--- src/rtl/ofm_maxpool_2x2_if.sv ---
// Stream interface of the 2x2 pooling stage: raster samples in, pooled samples out.
// in_valid qualifies In_OFM with no ready; every valid cycle is accepted and outputs have no backpressure.
interface ofm_maxpool_2x2_if #(
    parameter int DATA_W = 36
);
    logic              in_valid;
    logic [DATA_W-1:0] In_OFM;
    logic              out_valid;
    logic [DATA_W-1:0] Out_Pool;
    logic              frame_done;
    logic              dbg_state;

    modport master (
        output in_valid, In_OFM,
        input  out_valid, Out_Pool, frame_done, dbg_state
    );

    modport slave (
        input  in_valid, In_OFM,
        output out_valid, Out_Pool, frame_done, dbg_state
    );
endinterface

--- src/rtl/ofm_maxpool_2x2.sv ---
// 2x2 stride-1 pooling over a MAP_W x MAP_W raster stream using a one-row line buffer.
// Define POOL_AVG_EN to average the window instead of taking its maximum.
module ofm_maxpool_2x2 #(
    parameter int MAP_W  = 5,
    parameter int DATA_W = 36
) (
    input  logic                clk,
    input  logic                rst_n,
    ofm_maxpool_2x2_if.slave    bus
);
    localparam int CW = $clog2(MAP_W);

    typedef enum logic {
        IDLE = 1'b0,
        RUN  = 1'b1
    } state_t;

    state_t            r_state;
    state_t            w_state_nxt;
    logic [CW-1:0]     r_col;
    logic [CW-1:0]     r_row;
    logic [DATA_W-1:0] r_line_buf [MAP_W];
    logic [DATA_W-1:0] r_prev;
    logic [DATA_W-1:0] r_tl;
    logic [DATA_W-1:0] r_out;
    logic              r_out_valid;
    logic              r_frame_done;
    logic              r_last;

    logic              w_accept;
    logic              w_col_last;
    logic              w_row_last;
    logic              w_win;
    logic              w_frame_end;
    logic [DATA_W-1:0] w_tr;
    logic [DATA_W-1:0] w_pool;

    assign w_accept    = bus.in_valid;
    assign w_col_last  = (r_col == CW'(MAP_W - 1));
    assign w_row_last  = (r_row == CW'(MAP_W - 1));
    assign w_frame_end = w_col_last && w_row_last;
    assign w_win       = w_accept && (r_row != '0) && (r_col != '0);
    // Top-right of the window: still row r-1 because this column is not yet overwritten.
    assign w_tr        = r_line_buf[r_col];

`ifdef POOL_AVG_EN
    logic [DATA_W+1:0] w_sum;
    assign w_sum  = {2'b00, r_tl} + {2'b00, w_tr} + {2'b00, r_prev} + {2'b00, bus.In_OFM};
    assign w_pool = w_sum[DATA_W+1:2];
`else
    logic [DATA_W-1:0] w_max_top;
    logic [DATA_W-1:0] w_max_bot;
    always_comb begin
        w_max_top = (r_tl   > w_tr)        ? r_tl   : w_tr;
        w_max_bot = (r_prev > bus.In_OFM)  ? r_prev : bus.In_OFM;
        w_pool    = (w_max_top > w_max_bot) ? w_max_top : w_max_bot;
    end
`endif

    // State only tracks frame activity; acceptance is never gated by it.
    always_comb begin
        w_state_nxt = r_state;
        case (r_state)
            IDLE:    if (bus.in_valid) w_state_nxt = RUN;
            RUN:     if (r_last && !bus.in_valid) w_state_nxt = IDLE;
            default: w_state_nxt = IDLE;
        endcase
    end

    always_ff @(posedge clk or negedge rst_n) begin
        if (!rst_n) begin
            r_state      <= IDLE;
            r_col        <= '0;
            r_row        <= '0;
            r_prev       <= '0;
            r_tl         <= '0;
            r_out        <= '0;
            r_out_valid  <= 1'b0;
            r_frame_done <= 1'b0;
            r_last       <= 1'b0;
            for (int i = 0; i < MAP_W; i++) begin
                r_line_buf[i] <= '0;
            end
        end else begin
            r_state      <= w_state_nxt;
            r_last       <= w_accept && w_frame_end;
            r_out_valid  <= w_win;
            r_out        <= w_win ? w_pool : '0;
            r_frame_done <= w_accept && w_frame_end;
            if (w_accept) begin
                r_line_buf[r_col] <= bus.In_OFM;
                r_prev            <= bus.In_OFM;
                r_tl              <= w_tr;
                if (w_col_last) begin
                    r_col <= '0;
                    r_row <= w_row_last ? '0 : r_row + CW'(1);
                end else begin
                    r_col <= r_col + CW'(1);
                end
            end
        end
    end

    assign bus.out_valid  = r_out_valid;
    assign bus.Out_Pool   = r_out;
    assign bus.frame_done = r_frame_done;
    assign bus.dbg_state  = r_state;
endmodule
--- src/flat_wrapper.sv ---
// flat-port wrapper written by rule: the top's interface ports become plain ports
module ofm_maxpool_2x2_flat 
#(
    parameter int MAP_W  = 5,
    parameter int DATA_W = 36
)
  (clk, rst_n, bus_in_valid, bus_In_OFM, bus_out_valid, bus_Out_Pool, bus_frame_done, bus_dbg_state);
  ofm_maxpool_2x2_if #(.DATA_W(DATA_W)) bus_i ();
  input  logic clk;
  input  logic rst_n;
  input wire logic [$bits(bus_i.in_valid)-1:0] bus_in_valid;
  input wire logic [$bits(bus_i.In_OFM)-1:0] bus_In_OFM;
  output wire logic [$bits(bus_i.out_valid)-1:0] bus_out_valid;
  output wire logic [$bits(bus_i.Out_Pool)-1:0] bus_Out_Pool;
  output wire logic [$bits(bus_i.frame_done)-1:0] bus_frame_done;
  output wire logic [$bits(bus_i.dbg_state)-1:0] bus_dbg_state;
  assign bus_i.in_valid = bus_in_valid;
  assign bus_i.In_OFM = bus_In_OFM;
  assign bus_out_valid = bus_i.out_valid;
  assign bus_Out_Pool = bus_i.Out_Pool;
  assign bus_frame_done = bus_i.frame_done;
  assign bus_dbg_state = bus_i.dbg_state;
  ofm_maxpool_2x2 #(.MAP_W(MAP_W), .DATA_W(DATA_W)) u_core (.clk(clk), .rst_n(rst_n), .bus(bus_i));
endmodule
--- config.mk ---
export PLATFORM = asap7
export DESIGN_NAME = ofm_maxpool_2x2_flat
export DESIGN_NICKNAME = d
export VERILOG_FILES = /design/src/rtl/ofm_maxpool_2x2_if.sv /design/src/rtl/ofm_maxpool_2x2.sv /design/src/flat_wrapper.sv
export SDC_FILE = /design/constraint.sdc
export NUM_CORES = 1
export LEC_CHECK = 0
export BUFFER_PORTS_ARGS = -buffer_cell BUFx2_ASAP7_75t_R
export CAP_MARGIN = 20
export CORE_ASPECT_RATIO = 0.7
export CORE_MARGIN = 1.5
export CORE_UTILIZATION = 30
export CORNER = BC
export CTS_CLUSTER_SIZE = 8
export DETAILED_ROUTE_END_ITERATION = 6
export REMOVE_ABC_BUFFERS = 1
export SLEW_MARGIN = 20
export SYNTH_ARGS = -nofsm -noshare
export SYNTH_HDL_FRONTEND = slang
export SYNTH_SLANG_ARGS = --single-unit
--- constraint.sdc ---
# times in ps, capacitances in fF
create_clock -name clk -period 1170 [get_ports clk]
set_input_delay 117 -clock clk [delete_from_list [all_inputs] [get_ports clk]]
set_output_delay 117 -clock clk [all_outputs]
set_load 2 [all_outputs]
==> impl_metrics.tcl, run 1 <==
set metrics [dict create \
    outcome "completed" \
    synth_cell_types 49 \
    syn_avg_cell_area_um2 0.131 \
    crit_buf_inv 4 \
    via_count 24000 \
    postCtsResizedCells 0 \
    dr_wl_m3_um 3620 \
    numPortBuffers 77 \
    skew_ps 8.80 \
    yosysTopAreaCellShare_pct 36.2 \
    dr_wl_m4_um 1130 \
    synth_seq_area_share_pct 36.2 \
    finalNetCount 2646 \
    switching_share_pct 43.2 \
    initial_core_util_pct 30.3 \
    criticalPathCategory "reg2reg" \
    period_share_pct 78.2 \
    setup_tns_ps 0 \
    clock-sinks 297 \
    drt-m2-wl_um 3680 \
    slew_headroom_pct 34.5 \
    fp.dieW_um 41.5 \
    dp_worst_setup_slack_ps 286 \
    path_cells "BUFx3 > INVx3 > AND2x2 > BUFx3 > AOI221x1 > MAJx2 > AO31x2 > AO21x1 > AO221x1 > AO211x2 > NAND2x1 > AO21x1 > XNOR2x2 > AND5x1 > AND4x2 > AO211x2 > BUFx3 > NOR3x1 > AO21x1 > OR2x2" \
    internal_power_mw 1.90 \
    core_um2 1030 \
    synth_ff_type "DFFASRHQNx1" \
    period_needed_ps 915 \
    placed_cells 2806 \
    rsz0062_at_grt "no" \
    yosysWarningCount 1 \
    hold_buffers 0 \
    critical_path.startpoint_type "flip-flop" \
    p_leak_nw 176 \
    power_density_nw_per_um2 9880 \
    final_hold_viol_count 0 \
    fillers 4792 \
    synthTopCellsByArea "DFFASRHQNx1 36%, AO21x1 8.8%, NOR2x1 5.7%, NAND2x1 5.0%, BUFx2 4.4%" \
    cts-root-buf "BUFx8" \
    setup_ws_ps 255 \
    row_count 99 \
    slew_viol_final 0 \
    power_mw 3.34 \
    cp.arrival_ps 981 \
    drt_first_pass_iters 6 \
    ir_drop_uv 4470 \
    dp_hpwl_um 5750 \
    crit_fanout 52 \
    detail_route.vias_per_cell 8.38 \
    seqPwrFrac_pct 22.3 \
    track_usage_pct 8.09 \
    clk_pin_slew_ps 9 \
    netlist_instances 2367 \
    grt_pass1_vias 19800 \
    drt_iter0_drc 659 \
    fin_cells 2858 \
    regArea_um2 113 \
    detail_route.wl_per_cell_um 3.02 \
    postCtsSetupRepairBufs 0 \
    ys_ff_latch 297 \
    pin_count 78 \
    cp_slowest_cell "NAND2x1" \
    drt-total-wl_um 8640 \
    cts-htree-levels 2 \
    cp_slowest_stage_delay_ps 111 \
    timing.fmax_ghz 1.09 \
    die_h_um 29.9 \
    cts_made_buffers 43 \
    cpLargestDelayFamily "compound AO/OA/AOI/OAI gates" \
    setup_viol 0 \
    multi_input_area_um2 174 \
    holdWs_ps 44.6 \
    hold_class "reg2reg" \
    grt_max_degree 98 \
    syn_area_um2 311 \
    grt_first_pass_wirelength_um 12500 \
    p_sw_mw 1.45 \
    die_area_um2 1240 \
    tightestPinTransition_ps 209 \
    required_ps 1236 \
    place.gp.congestion 0.596 \
    clock_latency_ps 76 \
    cap_violations 0 \
    critPathCaptureType "flip-flop" \
    cts_tree "done" \
    clkPwrFrac_pct 15.2 \
    insertedDiodeCount 0 \
    syn_to_final_growth_pct 8.93 \
    globalRouteOverflowTotal 0 \
    layout-drive-gt1-share_pct 23.2 \
    synth_top_cell_by_area "DFFASRHQNx1" \
    clockBufferDepth 3 \
    comb_power_share_pct 62.4 \
    async_flop_share_pct 100 \
    ant_nets 0 \
    drc_errors 0 \
]
==> cell type report <==
type                    instances  area share (%)
clock buffers                  45            3.98
multi-input cells            1667            51.3
well taps                     248            2.14
repair buffers                108            2.80
flip-flops and latches        297            33.3
clock inverters                 3           0.185
tie cells                     297            3.84
inverters                     193            2.51
==> synth_stat cells (19+ instances only) <==
| cell type | number |
|---|---|
| INVx1 | 191 |
| DFFASRHQNx1 | 297 |
| NAND3x1 | 21 |
| OR4x1 | 31 |
| XNOR2x2 | 44 |
| OR2x2 | 48 |
| NOR3x1 | 28 |
| AOI21x1 | 19 |
| OR3x1 | 91 |
| AO21x1 | 314 |
| AND4x1 | 38 |
| OAI21x1 | 31 |
| OA21x2 | 96 |
| NOR2x1 | 204 |
| AND2x2 | 121 |
| OA211x2 | 59 |
| AO32x1 | 35 |
| AND3x1 | 124 |
| NAND2x1 | 179 |
| AO221x1 | 36 |
| BUFx2 | 188 |
==> flip-flops by register name, indices dropped and copies added (netlist names) <==
register,flops
u_core.r_line_buf,180
u_core.bus.Out_Pool,36
u_core.r_prev,36
u_core.r_tl,36
u_core.r_col,3
u_core.r_row,3
u_core.bus.dbg_state,1
u_core.bus.frame_done,1
u_core.bus.out_valid,1
==> power groups by stage <==
stage | sequential [mW] | combinational, mW | clock [mW]
floorplan | 0.757 | 1.79 | 0
global placement | 0.751 | 2.06 | 0
global route | 0.757 | 2.17 | 0.529
finish | 0.747 | 2.09 | 0.509
detailed placement | 0.750 | 2.06 | 0
CTS | 0.747 | 2.06 | 0.513
==> placed cells by master (no fill, tap or decap), types with 18 or more instances in the layout <==
cell	instances
INVx1	191
BUFx3	26
TIEHIx1	297
AND2x2	121
NAND3x1	21
AO21x1	314
OA21x2	96
OAI21x1	31
OA211x2	59
AOI211x1	18
AND3x1	121
DFFASRHQNx1	297
XNOR2x2	44
AND4x1	38
OR2x2	48
AO221x1	36
BUFx16f	43
NOR3x1	28
BUFx2	76
AO32x1	35
AOI21x1	19
NAND2x1	178
OR4x1	31
NOR2x1	204
OR3x1	91
==> final timing paths <==
| path | start | end | slack (ps) | cells after the start |
|---|---|---|---|---|
| worst min-delay path | u_core.bus.frame_done$_DFF_PN0_ | u_core.bus.dbg_state$_DFF_PN0_ | 45 | 1 |
| max in group asynchronous | rst_n | u_core.r_line_buf[13]$_DFFE_PN0P_ | 963 | 2 |
| min in group asynchronous | rst_n | u_core.r_line_buf[173]$_DFFE_PN0P_ | 46 | 1 |
| worst max-delay path | u_core.r_col[1]$_DFFE_PN0P_ | u_core.bus.Out_Pool[4]$_DFF_PN0_ | 255 | 20 |
| worst max register to register | u_core.r_col[1]$_DFFE_PN0P_ | u_core.bus.Out_Pool[4]$_DFF_PN0_ | 255 | 20 |
| worst min register to register | u_core.bus.frame_done$_DFF_PN0_ | u_core.bus.dbg_state$_DFF_PN0_ | 45 | 1 |
==> cells by family (layout without fill, tap and decap cells) <==
kind of cell,after synthesis,in the layout,synth area share [%]
AOI/OAI and AO/OA,690,690,25.1
xor gates and xnor gates,54,54,2.79
adders and majority gates,16,16,0.676
buffers and inverters,402,349,7.91
DFF,297,297,36.2
other,1,297,0.0141
and+or+nand+nor,907,907,27.3
==> routing by layer <==
layer,part of all wire (%),vias up,global-route usage [%]
M1,-,8371,-
M2,43,13600,22.3
M3,42,1803,13.9
M4,13,167,2.42
M5,2.4,2,1.32
M6,0.023,0,0
M7,0,-,0
==> through the flow <==
stage | utilization [%] | area [um^2]
floorplan | - | 307
global placement | 31.5 | 323
detailed placement | 31.5 | 323
CTS | 32.8 | 337
global route | 33.0 | 338
finish | 33.0 | 338
No activity file was read; power rests on OpenSTA's default activity.
==> inputs of run 2 (changes only) <==
==> constraint.sdc (replaced) <==
# times in ps, capacitances in fF
create_clock -name clk -period 930 [get_ports clk]
set_input_delay 93 -clock clk [delete_from_list [all_inputs] [get_ports clk]]
set_output_delay 93 -clock clk [all_outputs]
set_load 2 [all_outputs]
==> run 2 against run 1 <==
Effect of this change:
- sequential share of layout area about the same
- clock skew grew 0.56 ps
- sequential power increased by 27%
- design area is essentially flat
- combinational power up 26%
- critical endpoint is now u_core.bus.Out_Pool[25]$_DFF_PN0_
==> impl_metrics.tcl, run 2 (synthesized netlist as in run 1, its figures left out) <==
set metrics [dict create \
    criticalPathCategory "reg2reg" \
    layout-drive-gt1-share_pct 23.3 \
    syn_to_final_growth_pct 8.95 \
    cts_tree "done" \
    hold_buffers 0 \
    skew_ps 9.36 \
    insertedDiodeCount 0 \
    setup_tns_ps 0 \
    dp_hpwl_um 5750 \
    most-common-layout-cells "314 x AO21x1, 297 x DFFASRHQNx1, 297 x TIEHIx1" \
    drt_iter0_drc 690 \
    drt_first_pass_iters 4 \
    row_count 99 \
    via_count 24200 \
    outcome "completed" \
    final_common_cell "AO21x1" \
    regMostFlops "u_core.r_line_buf" \
    fp.dieW_um 41.5 \
    dp_worst_setup_slack_ps 164 \
    timing.fmax_ghz 1.24 \
    place.gp.congestion 0.606 \
    period_needed_ps 808 \
    final_util_pct 33.0 \
    fillers 4802 \
    ant_nets 0 \
    cts-root-buf "BUFx8" \
    clock_latency_ps 77 \
    slew_viol_final 0 \
    fin_cells 2862 \
    largest_register_ffs 180 \
    power_density_nw_per_um2 12500 \
    drc_errors 0 \
    initial_core_util_pct 30.3 \
    tightestPinTransition_ps 242 \
    numPortBuffers 77 \
    core_um2 1030 \
    critPathCaptureType "flip-flop" \
    clk_pin_slew_ps 9 \
    crit_path_frequent_cell "AND2x2" \
    drt-m2-wl_um 3760 \
    cp.arrival_ps 876 \
    final_hold_viol_count 0 \
    crit_fanout 70 \
    hold_class "in2async" \
    track_usage_pct 8.09 \
    cap_violations 0 \
    postCtsResizedCells 0 \
    die_h_um 29.9 \
    cts_made_buffers 43 \
    power_mw 4.21 \
    slew_headroom_pct 24.4 \
    globalRouteOverflowTotal 0 \
    critical_path.startpoint_type "flip-flop" \
    ir_drop_uv 6730 \
    cp_slowest_stage_delay_ps 85 \
    finalNetCount 2650 \
    p_leak_nw 176 \
    grt_max_degree 121 \
    setup_viol 0 \
    rsz0062_at_grt "no" \
    dr_wl_m3_um 3570 \
    postCtsSetupRepairBufs 0 \
    detail_route.wl_per_cell_um 3.02 \
    dr_wl_m4_um 1150 \
    path_cells "INVx3 > AND2x2 > BUFx3 > AO221x1 > AND2x2 > OR4x1 > NOR2x1 > AND5x1 > AO211x2 > BUFx3 > AO221x1 > AND4x1 > AND5x1 > AND4x1 > AND2x2 > AO22x2 > NOR3x1 > AO21x1 > OR2x2" \
    cts-htree-levels 2 \
    clock-sinks 297 \
    drt-total-wl_um 8650 \
    cp_slowest_cell "AO22x2" \
    placed_cells 2811 \
    grt_pass1_vias 19500 \
    required_ps 998 \
    detail_route.vias_per_cell 8.45 \
    die_area_um2 1240 \
    pin_count 78 \
    setup_ws_ps 122 \
    grt_first_pass_wirelength_um 12500 \
    clockBufferDepth 3 \
    period_share_pct 86.8 \
]
-- run 2: cell count changes in the layout (fill, tap and decap cells not counted) --
cell / previous run / this run
BUFx16f: 43 / 40
BUFx6f: 3 / 6
BUFx10: 0 / 2
BUFx3: 26 / 28
-- run 2: worst max-delay path: cells and delay by family, from the launching register on --
family / cells / cell delay [ps]
buf+inv: 3 / 114
compound gates: 5 / 237
flops: 1 / 65
simple gates: 11 / 313
-- run 2: path summary, 6_finish.rpt --
check	start	end	slack, ps	cells past startpoint
min reg2reg	u_core.bus.frame_done$_DFF_PN0_	u_core.bus.dbg_state$_DFF_PN0_	44	1
max in group asynchronous	rst_n	u_core.r_line_buf[89]$_DFFE_PN0P_	717	3
min in group clk	bus_In_OFM[8]	u_core.r_prev[8]$_DFFE_PN0P_	41	2
min	rst_n	u_core.r_line_buf[103]$_DFFE_PN0P_	15	1
max	u_core.r_col[1]$_DFFE_PN0P_	u_core.bus.Out_Pool[25]$_DFF_PN0_	122	19
max reg2reg	u_core.r_col[1]$_DFFE_PN0P_	u_core.bus.Out_Pool[25]$_DFF_PN0_	122	19
-- run 2: where the power goes --
| part | leakage [nW] | switching [mW] | internal, mW |
|---|---|---|---|
| clock network | 13.9 | 0.229 | 0.412 |
| registers | 34.0 | 0.186 | 0.760 |
| logic | 128 | 1.41 | 1.22 |
| total | 176 | 1.82 | 2.39 |
-- run 2: per-stage QoR --
step | instance area [um^2] | hold WS [ps]
floorplan | 307 | 42.4
global placement | 324 | 44.2
detailed placement | 324 | 44.3
CTS | 338 | 34.1
global route | 338 | 10.6
finish | 338 | 15.5
-- run 2: metal layers --
layer / vias to the layer above / global-route usage, % / share of wire, %
M7: - / 0 / 0
M6: 0 / 0 / 0.058
M5: 8 / 1.18 / 2.0
M4: 156 / 2.79 / 13
M3: 1821 / 13.5 / 41
M2: 13800 / 22.5 / 43
M1: 8380 / - / -
-- run 2: layout make-up --
| type | instances | area, um^2 | share of cell area, % |
|---|---|---|---|
| Clock buffer | 45 | 13.5 | 3.98 |
| Clock inverter | 3 | 0.627 | 0.185 |
| Inverter | 193 | 8.49 | 2.51 |
| Multi-Input combinational cell | 1667 | 174 | 51.3 |
| Sequential cell | 297 | 113 | 33.3 |
| Tap cell | 248 | 7.23 | 2.14 |
| Tie cell | 297 | 13.0 | 3.84 |
| Timing Repair Buffer | 112 | 9.52 | 2.81 |
==> inputs of run 3 (changes only) <==
--- a/config.mk
+++ b/config.mk
@@ -14,6 +14,7 @@
 export CTS_CLUSTER_SIZE = 8
 export DETAILED_ROUTE_END_ITERATION = 6
 export REMOVE_ABC_BUFFERS = 1
+export SETUP_SLACK_MARGIN = 15.0
 export SLEW_MARGIN = 20
 export SYNTH_ARGS = -nofsm -noshare
 export SYNTH_HDL_FRONTEND = slang
==> constraint.sdc (replaced) <==
# times in ps, capacitances in fF
create_clock -name clk -period 930 [get_ports clk]
set_input_delay 46.5 -clock clk [delete_from_list [all_inputs] [get_ports clk]]
set_output_delay 46.5 -clock clk [all_outputs]
set_load 2 [all_outputs]
==> run 3 against run 2 <==
Effect of this change:
- clock power is essentially flat
- sequential power is essentially flat
- design area grew 1.2%
- sequential share of layout area shrank 0.40 points
- core utilization grew 0.40 points
- largest power group unchanged
==> impl_metrics.tcl, run 3 (synthesized netlist as in run 1, its figures left out) <==
set metrics [dict create \
    outcome "completed" \
    clockBufferDepth 3 \
    ant_nets 0 \
    cts-htree-levels 2 \
    cp_slowest_cell "DFFASRHQNx1" \
    detail_route.vias_per_cell 8.35 \
    global_route.usage.m2_pct 22.6 \
    clk_pin_slew_ps 8 \
    required_ps 997 \
    initial_core_util_pct 30.3 \
    most-common-layout-cells "314 x AO21x1, 297 x DFFASRHQNx1, 297 x TIEHIx1" \
    die_area_um2 1240 \
    via_count 24300 \
    criticalPathCategory "reg2reg" \
    p_leak_nw 179 \
    power_mw 4.23 \
    grt_max_degree 71 \
    period_needed_ps 815 \
    cts_made_buffers 43 \
    final_util_pct 33.4 \
    period_share_pct 87.7 \
    regMostFlops "u_core.r_line_buf" \
    setup_viol 0 \
    tightestPinTransition_ps 259 \
    layout-drive-gt1-share_pct 24.7 \
    ir_drop_uv 5440 \
    setup_tns_ps 0 \
    fin_cells 2911 \
    drt_iter0_drc 727 \
    crit_cells 19 \
    syn_to_final_growth_pct 10.3 \
    grt_use_m4_pct 2.48 \
    cts-root-buf "BUFx8" \
    hold_class "in2reg" \
    drt_first_pass_iters 4 \
    crit_path_frequent_cell "AND5x1" \
    crit_fanout 40 \
    clock-sinks 297 \
    rr_worst_depth 19 \
    grt_first_pass_wirelength_um 12500 \
    rsz0062_at_grt "no" \
    grt_pass1_vias 19900 \
    largest_register_ffs 180 \
    place.gp.congestion 0.605 \
    cp.arrival_ps 882 \
    final_hold_viol_count 0 \
    die_h_um 29.9 \
    skew_ps 9.57 \
    finalNetCount 2699 \
    timing.fmax_ghz 1.23 \
    final_common_cell "AO21x1" \
    slew_headroom_pct 19.0 \
    cp_slowest_stage_delay_ps 70 \
    critPathCaptureType "flip-flop" \
    holdWs_ps 6.77 \
    use_m3_pct 13.6 \
    fp.dieW_um 41.5 \
    clock_latency_ps 77 \
    hold_depth 3 \
    track_usage_pct 8.06 \
    row_count 99 \
    insertedDiodeCount 0 \
    critical_path.startpoint_type "flip-flop" \
    grt_busiest_layer "M2" \
    drt-total-wl_um 8620 \
    slew_viol_final 0 \
    dp_hpwl_um 5760 \
    postCtsResizedCells 0 \
    path_cells "AND2x2 > OA211x2 > AO221x1 > AO221x1 > NOR3x1 > AND5x1 > AND5x1 > AO211x2 > BUFx3 > AND2x2 > OR3x1 > AND4x1 > AND5x1 > AND4x2 > AO211x2 > BUFx6f > NOR3x1 > AO21x1 > OR2x2" \
    placed_cells 2816 \
    cap_violations 0 \
    detail_route.wl_per_cell_um 2.96 \
    globalRouteOverflowTotal 0 \
    power_density_nw_per_um2 12300 \
    numPortBuffers 77 \
    drc_errors 0 \
    cts_tree "done" \
    core_um2 1030 \
    pin_count 78 \
    crit_buf_inv 2 \
    cpLargestDelayFamily "simple AND/OR/NAND/NOR gates" \
]
[run 3: tightest hold or removal path: cells and delay by family]
family	cells	cell delay (ps)
buffers and inverters	2	30
AOI/OAI and AO/OA	1	18
[run 3: metrics by stage]
stage                     area (um^2)  setup WS (ps)
after floorplan                   307           -228
after global placement            324            157
after detailed placement          324            148
after CTS                         341            145
after global routing              343            101
final                             343            115
[run 3: worst paths after layout]
kind / slack [ps] / startpoint / end
max: 115 / u_core.r_col[2]$_DFFE_PN0P_ / u_core.bus.Out_Pool[4]$_DFF_PN0_
min: 7 / bus_In_OFM[0] / u_core.r_prev[0]$_DFFE_PN0P_
max reg2reg: 115 / u_core.r_col[2]$_DFFE_PN0P_ / u_core.bus.Out_Pool[4]$_DFF_PN0_
min reg2reg: 44 / u_core.bus.frame_done$_DFF_PN0_ / u_core.bus.dbg_state$_DFF_PN0_
max in group asynchronous: 707 / rst_n / u_core.r_tl[18]$_DFFE_PN0P_
min in group asynchronous: 9 / rst_n / u_core.r_line_buf[146]$_DFFE_PN0P_
[run 3: cell type report]
class	instances	area, um^2
fillers	4859	684
multi-input cells	1667	174
flip-flops and latches	297	113
repair buffers	161	13.7
clock buffers	45	13.5
tie cells	297	13.0
inverters	193	8.49
well taps	248	7.23
clock inverters	3	0.627
[run 3: report_power, final]
part | total (mW) | internal, mW | switching (mW)
clock network | 0.642 | 0.412 | 0.230
logic | 2.64 | 1.23 | 1.41
registers | 0.945 | 0.760 | 0.184
[run 3: timing repair]
| action | CTS | global route |
|---|---|---|
| hold buffers | 42 | 0 |
| setup buffers | 0 | 0 |
| hold endpoints to repair | 208 | 0 |
[run 3: layer usage]
metal,part of all wire (%),up-vias,wire [um]
M1,-,8479,-
M2,44,13900,3760
M3,42,1785,3590
M4,13,153,1120
M5,1.8,4,159
M6,0.012,0,1
M7,0,-,0
